`src/rtl/lsu_mem_stage.sv`:
```
// lsu_mem_stage: load/store unit placed directly after the ALU in the execute path.
// It takes the ALU result as the effective address and runs one word-aligned access
// over a req/gnt/rvalid data bus. Only one access is outstanding at a time. Load data
// is extracted from the returned word and sign- or zero-extended for writeback.
//
// Build option LSU_MISALIGN_TRAP_EN:
//   - defined: misaligned H/W requests are rejected with a misalign_o pulse.
//   - undefined: the offending low address bits are ignored and the access proceeds.

module lsu_mem_stage #(
    parameter int unsigned TIMEOUT_CYCLES = 255
) (
    input  logic        clk,
    input  logic        rst_n,

    // Execute-stage request
    input  logic        req_valid_i,
    output logic        req_ready_o,
    input  logic [31:0] req_addr_i,
    input  logic [31:0] req_wdata_i,
    input  logic [2:0]  req_funct3_i,
    input  logic        req_store_i,
    input  logic [4:0]  req_rd_i,

    // Data-memory bus
    output logic        mem_req_o,
    input  logic        mem_gnt_i,
    output logic [31:0] mem_addr_o,
    output logic        mem_we_o,
    output logic [3:0]  mem_be_o,
    output logic [31:0] mem_wdata_o,
    input  logic        mem_rvalid_i,
    input  logic [31:0] mem_rdata_i,

    // Writeback and status
    output logic        wb_valid_o,
    output logic [4:0]  wb_rd_o,
    output logic [31:0] wb_data_o,
    output logic        illegal_o,
    output logic        timeout_o,
    output logic        misalign_o
);

    localparam int unsigned CntW = (TIMEOUT_CYCLES < 2) ? 1 : $clog2(TIMEOUT_CYCLES + 1);

    typedef enum logic [1:0] {
        StIdle,
        StReq,
        StWait
    } state_e;

    state_e          state_q;
    logic            req_ready_q;
    logic            mem_req_q;
    logic [31:0]     mem_addr_q;
    logic            mem_we_q;
    logic [3:0]      mem_be_q;
    logic [31:0]     mem_wdata_q;
    logic            store_q;
    logic [2:0]      funct3_q;
    logic [1:0]      off_q;
    logic [4:0]      rd_q;
    logic [CntW-1:0] cnt_q;
    logic            wb_valid_q;
    logic [4:0]      wb_rd_q;
    logic [31:0]     wb_data_q;
    logic            illegal_q;
    logic            timeout_q;

    // Decoded view of the incoming request
    logic            req_legal;
    logic            req_trap;
    logic [1:0]      req_off;
    logic [3:0]      req_be;
    logic [31:0]     req_wdata_rep;

    // Load extraction from the returned word
    logic [31:0]     rdata_shifted;
    logic [31:0]     load_data;

    logic            accept;

    assign accept = req_valid_i && req_ready_q;

    // Decode funct3 into legality, access offset, byte enables and replicated store data.
    // funct3[1:0] is the size code (00 byte, 01 half, 10 word) for every legal encoding.
    always_comb begin
        req_legal     = 1'b0;
        req_off       = req_addr_i[1:0];
        req_be        = 4'b1111;
        req_wdata_rep = req_wdata_i;

        case (req_funct3_i)
            3'b000, 3'b001, 3'b010: req_legal = 1'b1;
            3'b100, 3'b101:         req_legal = !req_store_i;
            default:                req_legal = 1'b0;
        endcase

        case (req_funct3_i[1:0])
            2'b00: begin
                req_be        = 4'b0001 << req_off;
                req_wdata_rep = {4{req_wdata_i[7:0]}};
            end
            2'b01: begin
                // Halfword accesses always start on an even byte lane
                req_off[0]    = 1'b0;
                req_be        = 4'b0011 << req_off;
                req_wdata_rep = {2{req_wdata_i[15:0]}};
            end
            default: begin
                req_off       = 2'b00;
                req_be        = 4'b1111;
                req_wdata_rep = req_wdata_i;
            end
        endcase
    end

`ifdef LSU_MISALIGN_TRAP_EN
    logic misalign_q;

    assign req_trap = (req_funct3_i[1:0] == 2'b01 && req_addr_i[0]) ||
                      (req_funct3_i[1:0] == 2'b10 && req_addr_i[1:0] != 2'b00);
    assign misalign_o = misalign_q;

    // Pulse the misalignment trap the cycle after a misaligned request is accepted.
    always_ff @(posedge clk or negedge rst_n) begin
        if (!rst_n) begin
            misalign_q <= 1'b0;
        end else begin
            misalign_q <= accept && req_legal && req_trap;
        end
    end
`else
    assign req_trap   = 1'b0;
    assign misalign_o = 1'b0;
`endif

    // Align the returned word to the access offset and extend to 32 bits.
    always_comb begin
        rdata_shifted = mem_rdata_i >> {off_q, 3'b000};
        case (funct3_q)
            3'b000:  load_data = {{24{rdata_shifted[7]}}, rdata_shifted[7:0]};
            3'b001:  load_data = {{16{rdata_shifted[15]}}, rdata_shifted[15:0]};
            3'b100:  load_data = {24'h000000, rdata_shifted[7:0]};
            3'b101:  load_data = {16'h0000, rdata_shifted[15:0]};
            default: load_data = rdata_shifted;
        endcase
    end

    // Access sequencer: request capture, bus handshake, response/timeout, status pulses.
    always_ff @(posedge clk or negedge rst_n) begin
        if (!rst_n) begin
            state_q     <= StIdle;
            req_ready_q <= 1'b1;
            mem_req_q   <= 1'b0;
            mem_addr_q  <= '0;
            mem_we_q    <= 1'b0;
            mem_be_q    <= '0;
            mem_wdata_q <= '0;
            store_q     <= 1'b0;
            funct3_q    <= '0;
            off_q       <= '0;
            rd_q        <= '0;
            cnt_q       <= '0;
            wb_valid_q  <= 1'b0;
            wb_rd_q     <= '0;
            wb_data_q   <= '0;
            illegal_q   <= 1'b0;
            timeout_q   <= 1'b0;
        end else begin
            wb_valid_q <= 1'b0;
            illegal_q  <= 1'b0;
            timeout_q  <= 1'b0;

            case (state_q)
                StIdle: begin
                    if (accept) begin
                        if (!req_legal) begin
                            illegal_q <= 1'b1;
                        end else if (!req_trap) begin
                            state_q     <= StReq;
                            req_ready_q <= 1'b0;
                            mem_req_q   <= 1'b1;
                            mem_addr_q  <= {req_addr_i[31:2], 2'b00};
                            mem_we_q    <= req_store_i;
                            mem_be_q    <= req_be;
                            mem_wdata_q <= req_wdata_rep;
                            store_q     <= req_store_i;
                            funct3_q    <= req_funct3_i;
                            off_q       <= req_off;
                            rd_q        <= req_rd_i;
                        end
                    end
                end

                StReq: begin
                    if (mem_gnt_i) begin
                        mem_req_q <= 1'b0;
                        if (store_q) begin
                            state_q     <= StIdle;
                            req_ready_q <= 1'b1;
                        end else begin
                            state_q <= StWait;
                            cnt_q   <= '0;
                        end
                    end
                end

                StWait: begin
                    if (mem_rvalid_i) begin
                        state_q     <= StIdle;
                        req_ready_q <= 1'b1;
                        // x0 loads still touch the bus but never write back
                        if (rd_q != 5'd0) begin
                            wb_valid_q <= 1'b1;
                            wb_rd_q    <= rd_q;
                            wb_data_q  <= load_data;
                        end
                    end else if (TIMEOUT_CYCLES != 0 &&
                                 cnt_q == CntW'(TIMEOUT_CYCLES)) begin
                        state_q     <= StIdle;
                        req_ready_q <= 1'b1;
                        timeout_q   <= 1'b1;
                    end else begin
                        cnt_q <= cnt_q + CntW'(1);
                    end
                end

                default: begin
                    state_q     <= StIdle;
                    req_ready_q <= 1'b1;
                    mem_req_q   <= 1'b0;
                end
            endcase
        end
    end

    assign req_ready_o = req_ready_q;
    assign mem_req_o   = mem_req_q;
    assign mem_addr_o  = mem_addr_q;
    assign mem_we_o    = mem_we_q;
    assign mem_be_o    = mem_be_q;
    assign mem_wdata_o = mem_wdata_q;
    assign wb_valid_o  = wb_valid_q;
    assign wb_rd_o     = wb_rd_q;
    assign wb_data_o   = wb_data_q;
    assign illegal_o   = illegal_q;
    assign timeout_o   = timeout_q;

    // Bus request attributes may not move while waiting for the grant.
    a_req_stable: assert property (@(posedge clk) disable iff (!rst_n)
        mem_req_o && !mem_gnt_i |=> mem_req_o && $stable(mem_addr_o) && $stable(mem_be_o)
                                    && $stable(mem_we_o) && $stable(mem_wdata_o));

    // Ready and an outstanding bus request are mutually exclusive.
    a_ready_excl: assert property (@(posedge clk) disable iff (!rst_n)
        !(req_ready_o && mem_req_o));

endmodule

```
`config.mk`:
```
export PLATFORM = asap7
export DESIGN_NAME = lsu_mem_stage
export DESIGN_NICKNAME = d
export VERILOG_FILES = /design/src/rtl/lsu_mem_stage.sv
export SDC_FILE = /design/constraint.sdc
export NUM_CORES = 1
export LEC_CHECK = 0
export BUFFER_PORTS_ARGS = -buffer_cell BUFx3_ASAP7_75t_R
export CAP_MARGIN = 0
export CORE_MARGIN = 1
export CORE_UTILIZATION = 49
export CORNER = WC
export CTS_CLUSTER_DIAMETER = 10
export CTS_CLUSTER_SIZE = 30
export DETAILED_ROUTE_END_ITERATION = 8
export PLACE_DENSITY = 0.77
export REMOVE_ABC_BUFFERS = 1
export SETUP_SLACK_MARGIN = 2.0
export SKIP_LAST_GASP = 1
export SYNTH_ARGS = -nofsm -noshare
export SYNTH_HDL_FRONTEND = slang
export SYNTH_SLANG_ARGS = --single-unit
export TNS_END_PERCENT = 20
```
`constraint.sdc`:
```
# times in ps, capacitances in fF
create_clock -name clk -period 550 [get_ports clk]
set_clock_uncertainty 20 [all_clocks]
set_input_delay 110 -clock clk [delete_from_list [all_inputs] [get_ports clk]]
set_output_delay 110 -clock clk [all_outputs]
set_load 1 [all_outputs]
```
==> results.cfg, run 1 <==
[power_and_ir_drop]
cell_internal_pwr_uw = 744
power_switching_uw = 381
clock_share_of_power_pct = 20.0
irDropWorstVdd_mv = 2.76
pwr-share-comb_pct = 43.1
power.share.switching_pct = 33.8
cellLeakagePower_nw = 1300
powerDensity_nw_per_um2 = 8680
pwr-share-seq_pct = 37.0

[critical_path]
cpLargestDelayFamily = compound AO/OA/AOI/OAI gates
setup.worst_path.start_class = flop
required_arrival_time_at_the_worst_endpoint_ps = 612
crit_path_cell_trace = INVx1 -> OR4x1 -> AO31x2 -> AOI21x1 -> BUFx3 -> AOI22x1
crit_arrival_ps = 547
worstPathMaxFanout = 16
crit_path_max_incr_delay_ps = 129
critPathKind = flop to flop
endpoint_kind = flop
crit_buf_inv = 2
timing.critical_path.slowest_stage_cell = DFFASRHQNx1

[min_path]
min-delay-path-class = input port to flop

[timing]
max_clock_freq_mhz = 2060
period_needed_ps = 485
setup_viol_count_final = 0
finalHoldViolCount = 0
final_max_slew_viol_count = 0
final.period_utilization_pct = 88.2
slew_headroom_pct = 36.3
rsz0062_at_grt = no
transition_time_at_the_pin_with_the_least_slew_margin_ps = 204

[clocking]
cts_tree = built
clock-root-buffer = BUFx4
buffer_levels_on_the_longest_clock_path = 2
clkTransAtPathRegs_ps = 23
clkLatencyLatePin_ps = 123
cts.sinks = 129
cts_inserted_buffers = 17
ctsHtreeMaxLevel = 4

[route]
drt_wl_total_mm = 2.35
drt-wirelength-per-cell_um = 1.99
viasPerCell = 6.58
detail-route-antenna-nets = 0
detailroute.wirelength.m3_mm = 1.08
remaining_drc_errors = 0
route.m4.wl_um = 332
detailedRoute.firstIterationViolations = 214
drt_pre_antenna_iters = 4
highest_layer = M5
overall_via_count_from_detail_route = 7757
total_routed_wire_length_on_the_m2_layer_um = 824

[global_route]
groute.usage.overall_pct = 10.9
via_count_of_the_first_global_routing_pass = 7266
grt_first_pass_wirelength_mm = 3.66
gr-total-overflow = 0
grt_start_max_net_pins = 55

[floorplan]
fp.dieArea_um2 = 261
coreArea_um2 = 198
number_of_cell_rows = 52
die_h_um = 16.2
starting_density_of_the_core_pct = 49.6
dieWidth_um = 16.2
ios = 222

[synthesis]
yosysSeqAreaShare_pct = 49.8
synth_ff_type = DFFASRHQNx1
async_reset_ff_share_pct = 100
syn_area_per_cell_um2 = 0.137
netlist_top_cells_area = DFFASRHQNx1, AO21x1, INVx1
yosysMostFrequentCell = INVx1
syn_inst = 716
post_synth_num_cell_types = 30
synth_area_um2 = 98.2
synth_top_cell_area_share_pct = 49.8
synth_area_leader_cell = DFFASRHQNx1
yosysWarningCount = 1
postSynthRegisterBits = 129
synth_common_cells = INVx1, DFFASRHQNx1, AO21x1, NAND2x1, AND3x1

[placement]
place_inst = 1137
buffer_ports.inserted = 218
routabilityCongestion = 0.591
place.detailed.hpwl_mm = 1.74

[outcome]
status = finished clean

[flow_run]
maxCapViolCount = 0

[final_layout]
area.growth.synth_to_final_pct = 32.0
nFillCells = 1066
antennaDiodeCount = 0
layout.cells.non_filler = 1179
final_nets = 1172
post-route-util_pct = 65.5
drive_gt1_share_pct = 35.7
==> metrics by stage <==
step / instance area, µm² / total power [mW] / setup slack [ps] / setup TNS (ps) / hold WS [ps]
final: 130 / 1.13 / 65.0 / 0 / 6.73
after floorplan: 99.9 / 0.705 / -313 / -22391 / 47.2
after global placement: 124 / 0.901 / 69.0 / 0 / 63.5
after CTS: 129 / 1.13 / 67.7 / 0 / 1.02
after detailed placement: 124 / 0.906 / 58.8 / 0 / 63.7
after global routing: 130 / 1.17 / 46.9 / 0 / 0.938
==> final cells by class <==
class                           instances  area (µm²)  area share (%)
Inverter                              139        6.14            4.73
Tap cell                              104        3.03            2.34
Clock buffer                           20        3.95            3.05
Multi-Input combinational cell        395        39.0            30.1
Sequential cell                       129        48.9            37.7
Clock inverter                         12        1.40            1.08
Timing Repair Buffer                  248        21.5            16.5
Tie cell                              132        5.77            4.45
==> worst paths after layout <==
check / start / end / slack (ps) / cells after the start
max in group asynchronous: rst_n / wb_data_o[20] / 339 / 3
min in group asynchronous: rst_n / wb_data_o[5] / 8 / 2
hold / removal: mem_rdata_i[30] / wb_data_o[30] / 7 / 3
hold reg to reg: mem_be_o[0] / mem_be_o[0] / 64 / 1
setup / recovery: state_q[0] / wb_data_o[23] / 65 / 6
setup reg to reg: state_q[0] / wb_data_o[23] / 65 / 6
==> placed cells by master (no fill, tap or decap), types with 16 or more instances in the layout <==
cell / instances
AO21x1: 101
BUFx3: 221
OA211x2: 34
BUFx2: 24
OA21x2: 26
AOI22x1: 16
INVx1: 136
AOI21x1: 26
DFFASRHQNx1: 129
TIEHIx1: 129
NAND2x1: 56
AND3x1: 52
AND2x2: 29
BUFx10: 18
==> cell families after synthesis <==
family	share of synthesized area, %
other cells	0.0890
flops	49.8
compound gates	24.4
simple gates	15.4
buf+inv	10.4
==> power groups by stage <==
stage               combinational (mW)  clock, mW  sequential [mW]
floorplan                        0.290          0            0.415
global placement                 0.482          0            0.419
detailed placement               0.487          0            0.420
CTS                              0.488      0.226            0.416
global route                     0.512      0.234            0.422
finish                           0.485      0.225            0.416
==> registers in the layout, summed over array words and instances (netlist names) <==
signal and cells:
mem_wdata_o 32, wb_data_o 32, mem_addr_o 30, cnt_q 8, rd_q 5, wb_rd_o 5, mem_be_o 4, funct3_q 3
off_q 2, state_q 2, illegal_o 1, mem_req_o 1, req_ready_o 1, store_q 1, timeout_o 1, wb_valid_o 1
==> worst register-to-register path: stages (launching register included) <==
cell	delay (ps)
DFFASRHQNx1	129
INVx1	41
OR4x1	62
AO31x2	76
AOI21x1	22
BUFx3	59
AOI22x1	35
==> routing by layer <==
layer	vias up	global-route usage, %
M1	2904	-
M6	0	0
M2	4160	24.1
M5	0	4.28
M4	129	5.57
M7	-	0
M3	564	20.1
==> what timing repair did <==
action,CTS,global route
endpoints found under the setup margin,0,0
hold endpoints to repair,19,3
hold buffers,7,3
setup buffers,0,0
resized for setup,0,0
Note: power is estimated with default switching activity, not from simulation.
==> run 2, diff against run 1 <==
==> constraint.sdc (replaced) <==
# times in ps, capacitances in fF
create_clock -name clk -period 550 [get_ports clk]
set_clock_uncertainty 20 [all_clocks]
set_input_delay 27.5 -clock clk [delete_from_list [all_inputs] [get_ports clk]]
set_output_delay 27.5 -clock clk [all_outputs]
set_load 1 [all_outputs]
==> run 2 against run 1 <==
Against the previous run: final cell count increased by 26%; fmax decreased by 8.0%; core utilization increased by 11 points; critical endpoint is now mem_wdata_o[24]; largest power group unchanged.
==> results.cfg, run 2 (synthesis results as in run 1) <==
[outcome]
status = finished clean

[critical_path]
crit_path_cell_trace = BUFx2 -> AND4x1 -> AND2x2 -> OA211x2 -> BUFx2 -> AOI21x1 -> BUFx2
required_arrival_time_at_the_worst_endpoint_ps = 621
setup.worst_path.start_class = flop
crit_arrival_ps = 598
worstPathMaxFanout = 39
depth_of_the_worst_register_to_register_path = 7
path_common_cell = BUFx2
critPathKind = flop to flop
crit_path_max_incr_delay_ps = 103
timing.critical_path.slowest_stage_cell = OA211x2
endpoint_kind = flop

[timing]
setup_viol_count_final = 0
rsz0062_at_grt = no
final.period_utilization_pct = 95.9
hold_slack_ps = 1.66
max_clock_freq_mhz = 1900
transition_time_at_the_pin_with_the_least_slew_margin_ps = 252
finalHoldViolCount = 0
period_needed_ps = 527
fin_setup_tns_ps = 0
final_max_slew_viol_count = 0
slew_headroom_pct = 21.4

[final_layout]
nFillCells = 940
mostFrequentLayoutCell = BUFx2
antennaDiodeCount = 0
area.growth.synth_to_final_pct = 54.1
final_cell_mix = BUFx2, BUFx3, INVx1
post-route-util_pct = 76.5
final_nets = 1475
drive_gt1_share_pct = 49.9

[power_and_ir_drop]
irDropWorstVdd_mv = 3.04
powerDensity_nw_per_um2 = 7860
cellLeakagePower_nw = 1640

[clocking]
cts.repair_timing.setup_buffer_count = 0
buffer_levels_on_the_longest_clock_path = 2
clock-root-buffer = BUFx4
clkTransAtPathRegs_ps = 23
clkLatencyLatePin_ps = 125
cts_inserted_buffers = 17
cts_tree = built
cts.sinks = 129
ctsHtreeMaxLevel = 4

[route]
viasPerCell = 6.49
drt-wirelength-per-cell_um = 1.96
drt_pre_antenna_iters = 4
remaining_drc_errors = 0
detailedRoute.firstIterationViolations = 252
overall_via_count_from_detail_route = 9612
drt_wl_total_mm = 2.90
detail-route-antenna-nets = 0

[floorplan]
dieWidth_um = 16.2
starting_density_of_the_core_pct = 49.6
coreArea_um2 = 198
fp.dieArea_um2 = 261
number_of_cell_rows = 52
die_h_um = 16.2
ios = 222

[flow_run]
maxCapViolCount = 0

[min_path]
min-delay-path-class = input port to flop
min_path_cells = 6

[global_route]
gr-total-overflow = 0
groute.usage.overall_pct = 12.3
grt_first_pass_wirelength_mm = 4.17
via_count_of_the_first_global_routing_pass = 8518
grt_start_max_net_pins = 57

[placement]
place.detailed.hpwl_mm = 1.68
buffer_ports.inserted = 218
routabilityCongestion = 0.574
## run 2: critical path: cells and delay by family (launching register included)
family	cells	cell delay (ps)
flip-flops	1	93
AND/OR/NAND/NOR	2	136
AO/OA/AOI/OAI	2	121
buffers and inverters	3	114
## run 2: final cells by class
| cell class | instances | area, µm² | area share [%] |
|---|---|---|---|
| clock buffers | 17 | 3.37 | 2.22 |
| clock inverters | 15 | 1.37 | 0.905 |
| inverters | 139 | 6.14 | 4.05 |
| multi-input cells | 395 | 39.0 | 25.8 |
| flip-flops and latches | 129 | 48.9 | 32.3 |
| tie cells | 132 | 5.77 | 3.81 |
| well taps | 104 | 3.03 | 2.00 |
| repair buffers | 551 | 43.8 | 28.9 |
## run 2: routing by layer
| metal | GRT usage [%] | wire (µm) | vias to the layer above | part of all wire (%) |
|---|---|---|---|---|
| M1 | - | - | 3510 | - |
| M2 | 26.7 | 884 | 5069 | 30 |
| M3 | 24.5 | 1480 | 902 | 51 |
| M4 | 6.16 | 444 | 131 | 15 |
| M5 | 3.34 | 96 | 0 | 3.3 |
| M6 | 0 | 0 | 0 | 0 |
| M7 | 0 | 0 | - | 0 |
## run 2: stage by stage
step / std cells / worst slack [ps] / area (µm²) / total power, mW
2_1_floorplan: 795 / -313 / 99.9 / 0.705
3_3_place_gp: 1134 / 84.2 / 123 / 0.901
3_5_place_dp: 1134 / 78.1 / 123 / 0.905
4_1_cts: 1403 / 28.7 / 146 / 1.16
5_1_grt: 1482 / 4.11 / 151 / 1.23
6_report: 1482 / 22.7 / 151 / 1.19
## run 2: final timing paths
kind	start	end	slack [ps]
setup / recovery	state_q[0]	mem_wdata_o[24]	23
hold / removal	mem_rdata_i[22]	wb_data_o[22]	2
setup reg to reg	state_q[0]	mem_wdata_o[24]	23
hold reg to reg	wb_data_o[17]	wb_data_o[17]	64
max in group asynchronous	rst_n	wb_data_o[1]	378
min in group asynchronous	rst_n	wb_data_o[30]	16
## run 2: report_power, final
part           total [mW]  internal [mW]  switching [mW]
clock               0.212          0.112           0.101
sequential          0.418          0.357          0.0603
combinational       0.559          0.306           0.251
total                1.19          0.775           0.412
## run 2: repair_timing
action / CTS / global route
endpoints found under the setup margin: 0 / 1
hold buffers: 237 / 79
endpoints found under the hold margin: 185 / 45
==> run 3, diff against run 2 <==
CELL_PAD_IN_SITES_DETAIL_PLACEMENT = 1   (was unset)
CELL_PAD_IN_SITES_GLOBAL_PLACEMENT = 2   (was unset)
CORE_UTILIZATION = 34   (was 49)
PLACE_DENSITY = 0.87   (was 0.77)
==> run 3 against run 2 <==
Against the previous run: global-route usage is 2.0 points lower; sequential power hardly changed; power is 1.7% higher; wire length is 14% higher; via count is 1.5% lower; hold slack better by 1.5 ps; non-clock buffer count is 10 higher; register-to-register slack worse by 5 ps; count of clock-buffer cells in the layout is 3 higher; fmax is 0.93% lower; core utilization is 22 points lower; first-iteration DRC count is 31% lower; largest power group unchanged.
==> results.cfg, run 3 (synthesis results as in run 1) <==
[route]
drt-wirelength-per-cell_um = 2.19
detail-route-antenna-nets = 0
route.m4.wl_um = 330
viasPerCell = 6.26
total_routed_wire_length_on_the_m2_layer_mm = 1.17
overall_via_count_from_detail_route = 9466
remaining_drc_errors = 0
drt_wl_total_mm = 3.30
drt_pre_antenna_iters = 4
detailedRoute.firstIterationViolations = 173
detailroute.wirelength.m3_mm = 1.68

[critical_path]
crit_path_max_incr_delay_ps = 131
path_common_cell = BUFx2
critPathKind = flop to flop
timing.critical_path.slowest_stage_cell = DFFASRHQNx1
crit_path_cell_trace = AND4x1 -> AND2x2 -> BUFx2 -> OA211x2 -> BUFx2 -> AOI21x1 -> BUFx2
endpoint_kind = flop
required_arrival_time_at_the_worst_endpoint_ps = 622
cpLargestDelayFamily = buffers and inverters
setup.worst_path.start_class = flop
crit_buf_inv = 3
worstPathMaxFanout = 19
crit_arrival_ps = 604

[global_route]
groute.usage.overall_pct = 10.3
grt_start_max_net_pins = 69
grt_first_pass_wirelength_mm = 4.72
gr-total-overflow = 0
via_count_of_the_first_global_routing_pass = 8986

[floorplan]
starting_density_of_the_core_pct = 34.6
dieWidth_um = 19.0
number_of_cell_rows = 62
die_h_um = 19.0
ios = 222
coreArea_um2 = 284
fp.dieArea_um2 = 361

[power_and_ir_drop]
clock_share_of_power_pct = 18.6
post-layout-total-power_mw = 1.21
pwr-share-comb_pct = 46.7
pwr-share-seq_pct = 34.7
cellLeakagePower_nw = 1660
power_switching_uw = 418
powerDensity_nw_per_um2 = 7860
power.share.switching_pct = 34.5
cell_internal_pwr_uw = 790
irDropWorstVdd_mv = 2.48

[min_path]
min-delay-path-class = input port to flop

[final_layout]
nFillCells = 2165
antennaDiodeCount = 0
post-route-util_pct = 54.2
area.growth.synth_to_final_pct = 56.6
layout.cells.non_filler = 1512
final_cell_mix = BUFx2, BUFx3, INVx1
drive_gt1_share_pct = 50.2
mostFrequentLayoutCell = BUFx2
final_nets = 1485

[clocking]
cts_tree = built
clkTransAtPathRegs_ps = 24
ctsHtreeMaxLevel = 4
clock-root-buffer = BUFx4
cts.sinks = 129
cts.repair_timing.setup_buffer_count = 0
clkLatencyLatePin_ps = 124
buffer_levels_on_the_longest_clock_path = 2
ctsHoldBuffers = 240
cts_inserted_buffers = 17

[timing]
final.period_utilization_pct = 96.8
hold_slack_ps = 3.16
rsz0062_at_grt = no
transition_time_at_the_pin_with_the_least_slew_margin_ps = 215
final_max_slew_viol_count = 0
fin_setup_tns_ps = 0
slew_headroom_pct = 32.9
finalHoldViolCount = 0
max_clock_freq_mhz = 1880
period_needed_ps = 532
setup_viol_count_final = 0

[placement]
place_inst = 1159
buffer_ports.inserted = 218
routabilityCongestion = 0.553
place.detailed.hpwl_mm = 1.98

[outcome]
status = finished clean

[flow_run]
maxCapViolCount = 0
## run 3: path summary, 6_finish.rpt
| check | start | to | slack [ps] | depth (start not counted) |
|---|---|---|---|---|
| max in group asynchronous | rst_n | req_ready_o | 369 | 6 |
| min in group asynchronous | rst_n | wb_data_o[6] | 14 | 6 |
| worst max-delay path | state_q[0] | mem_wdata_o[28] | 18 | 7 |
| worst min register to register | wb_data_o[22] | wb_data_o[22] | 64 | 1 |
| worst min-delay path | mem_rvalid_i | timeout_o | 3 | 6 |
| worst max register to register | state_q[0] | mem_wdata_o[28] | 18 | 7 |
## run 3: metal layers
metal | share of wire, % | global-route usage [%]
M6 | 0 | 0
M2 | 35 | 21.8
M4 | 10 | 4.32
M7 | 0 | 0
M3 | 51 | 21.6
M5 | 3.7 | 2.65
## run 3: worst min-delay path: stages
cell and delay (ps):
BUFx2 19, BUFx2 25, BUFx3 23, BUFx2 25
INVx1 20, AND3x1 29
## run 3: metrics by stage
step	cell area, µm²	setup slack [ps]
after floorplan	99.9	-313
after global placement	124	80.2
after detailed placement	124	71.0
after CTS	148	32.9
after global routing	154	10.2
final	154	17.8
## run 3: area by class of cell
| class | count | area (µm²) | share of cell area (%) |
|---|---|---|---|
| multi-input combinational | 395 | 39.0 | 25.4 |
| clock buffer | 20 | 3.85 | 2.50 |
| inverter | 139 | 6.14 | 3.99 |
| clock inverter | 12 | 1.98 | 1.29 |
| tap | 124 | 3.62 | 2.35 |
| sequential | 129 | 48.9 | 31.8 |
| tie | 132 | 5.77 | 3.75 |
| timing repair buffer | 561 | 44.5 | 28.9 |
## run 3: power groups by stage
stage / Sequential [mW] / Clock, mW / Combinational [mW]
after floorplan: 0.415 / 0 / 0.290
after global placement: 0.420 / 0 / 0.490
after detailed placement: 0.421 / 0 / 0.494
after CTS: 0.417 / 0.225 / 0.548
after global routing: 0.426 / 0.233 / 0.595
final: 0.420 / 0.224 / 0.565
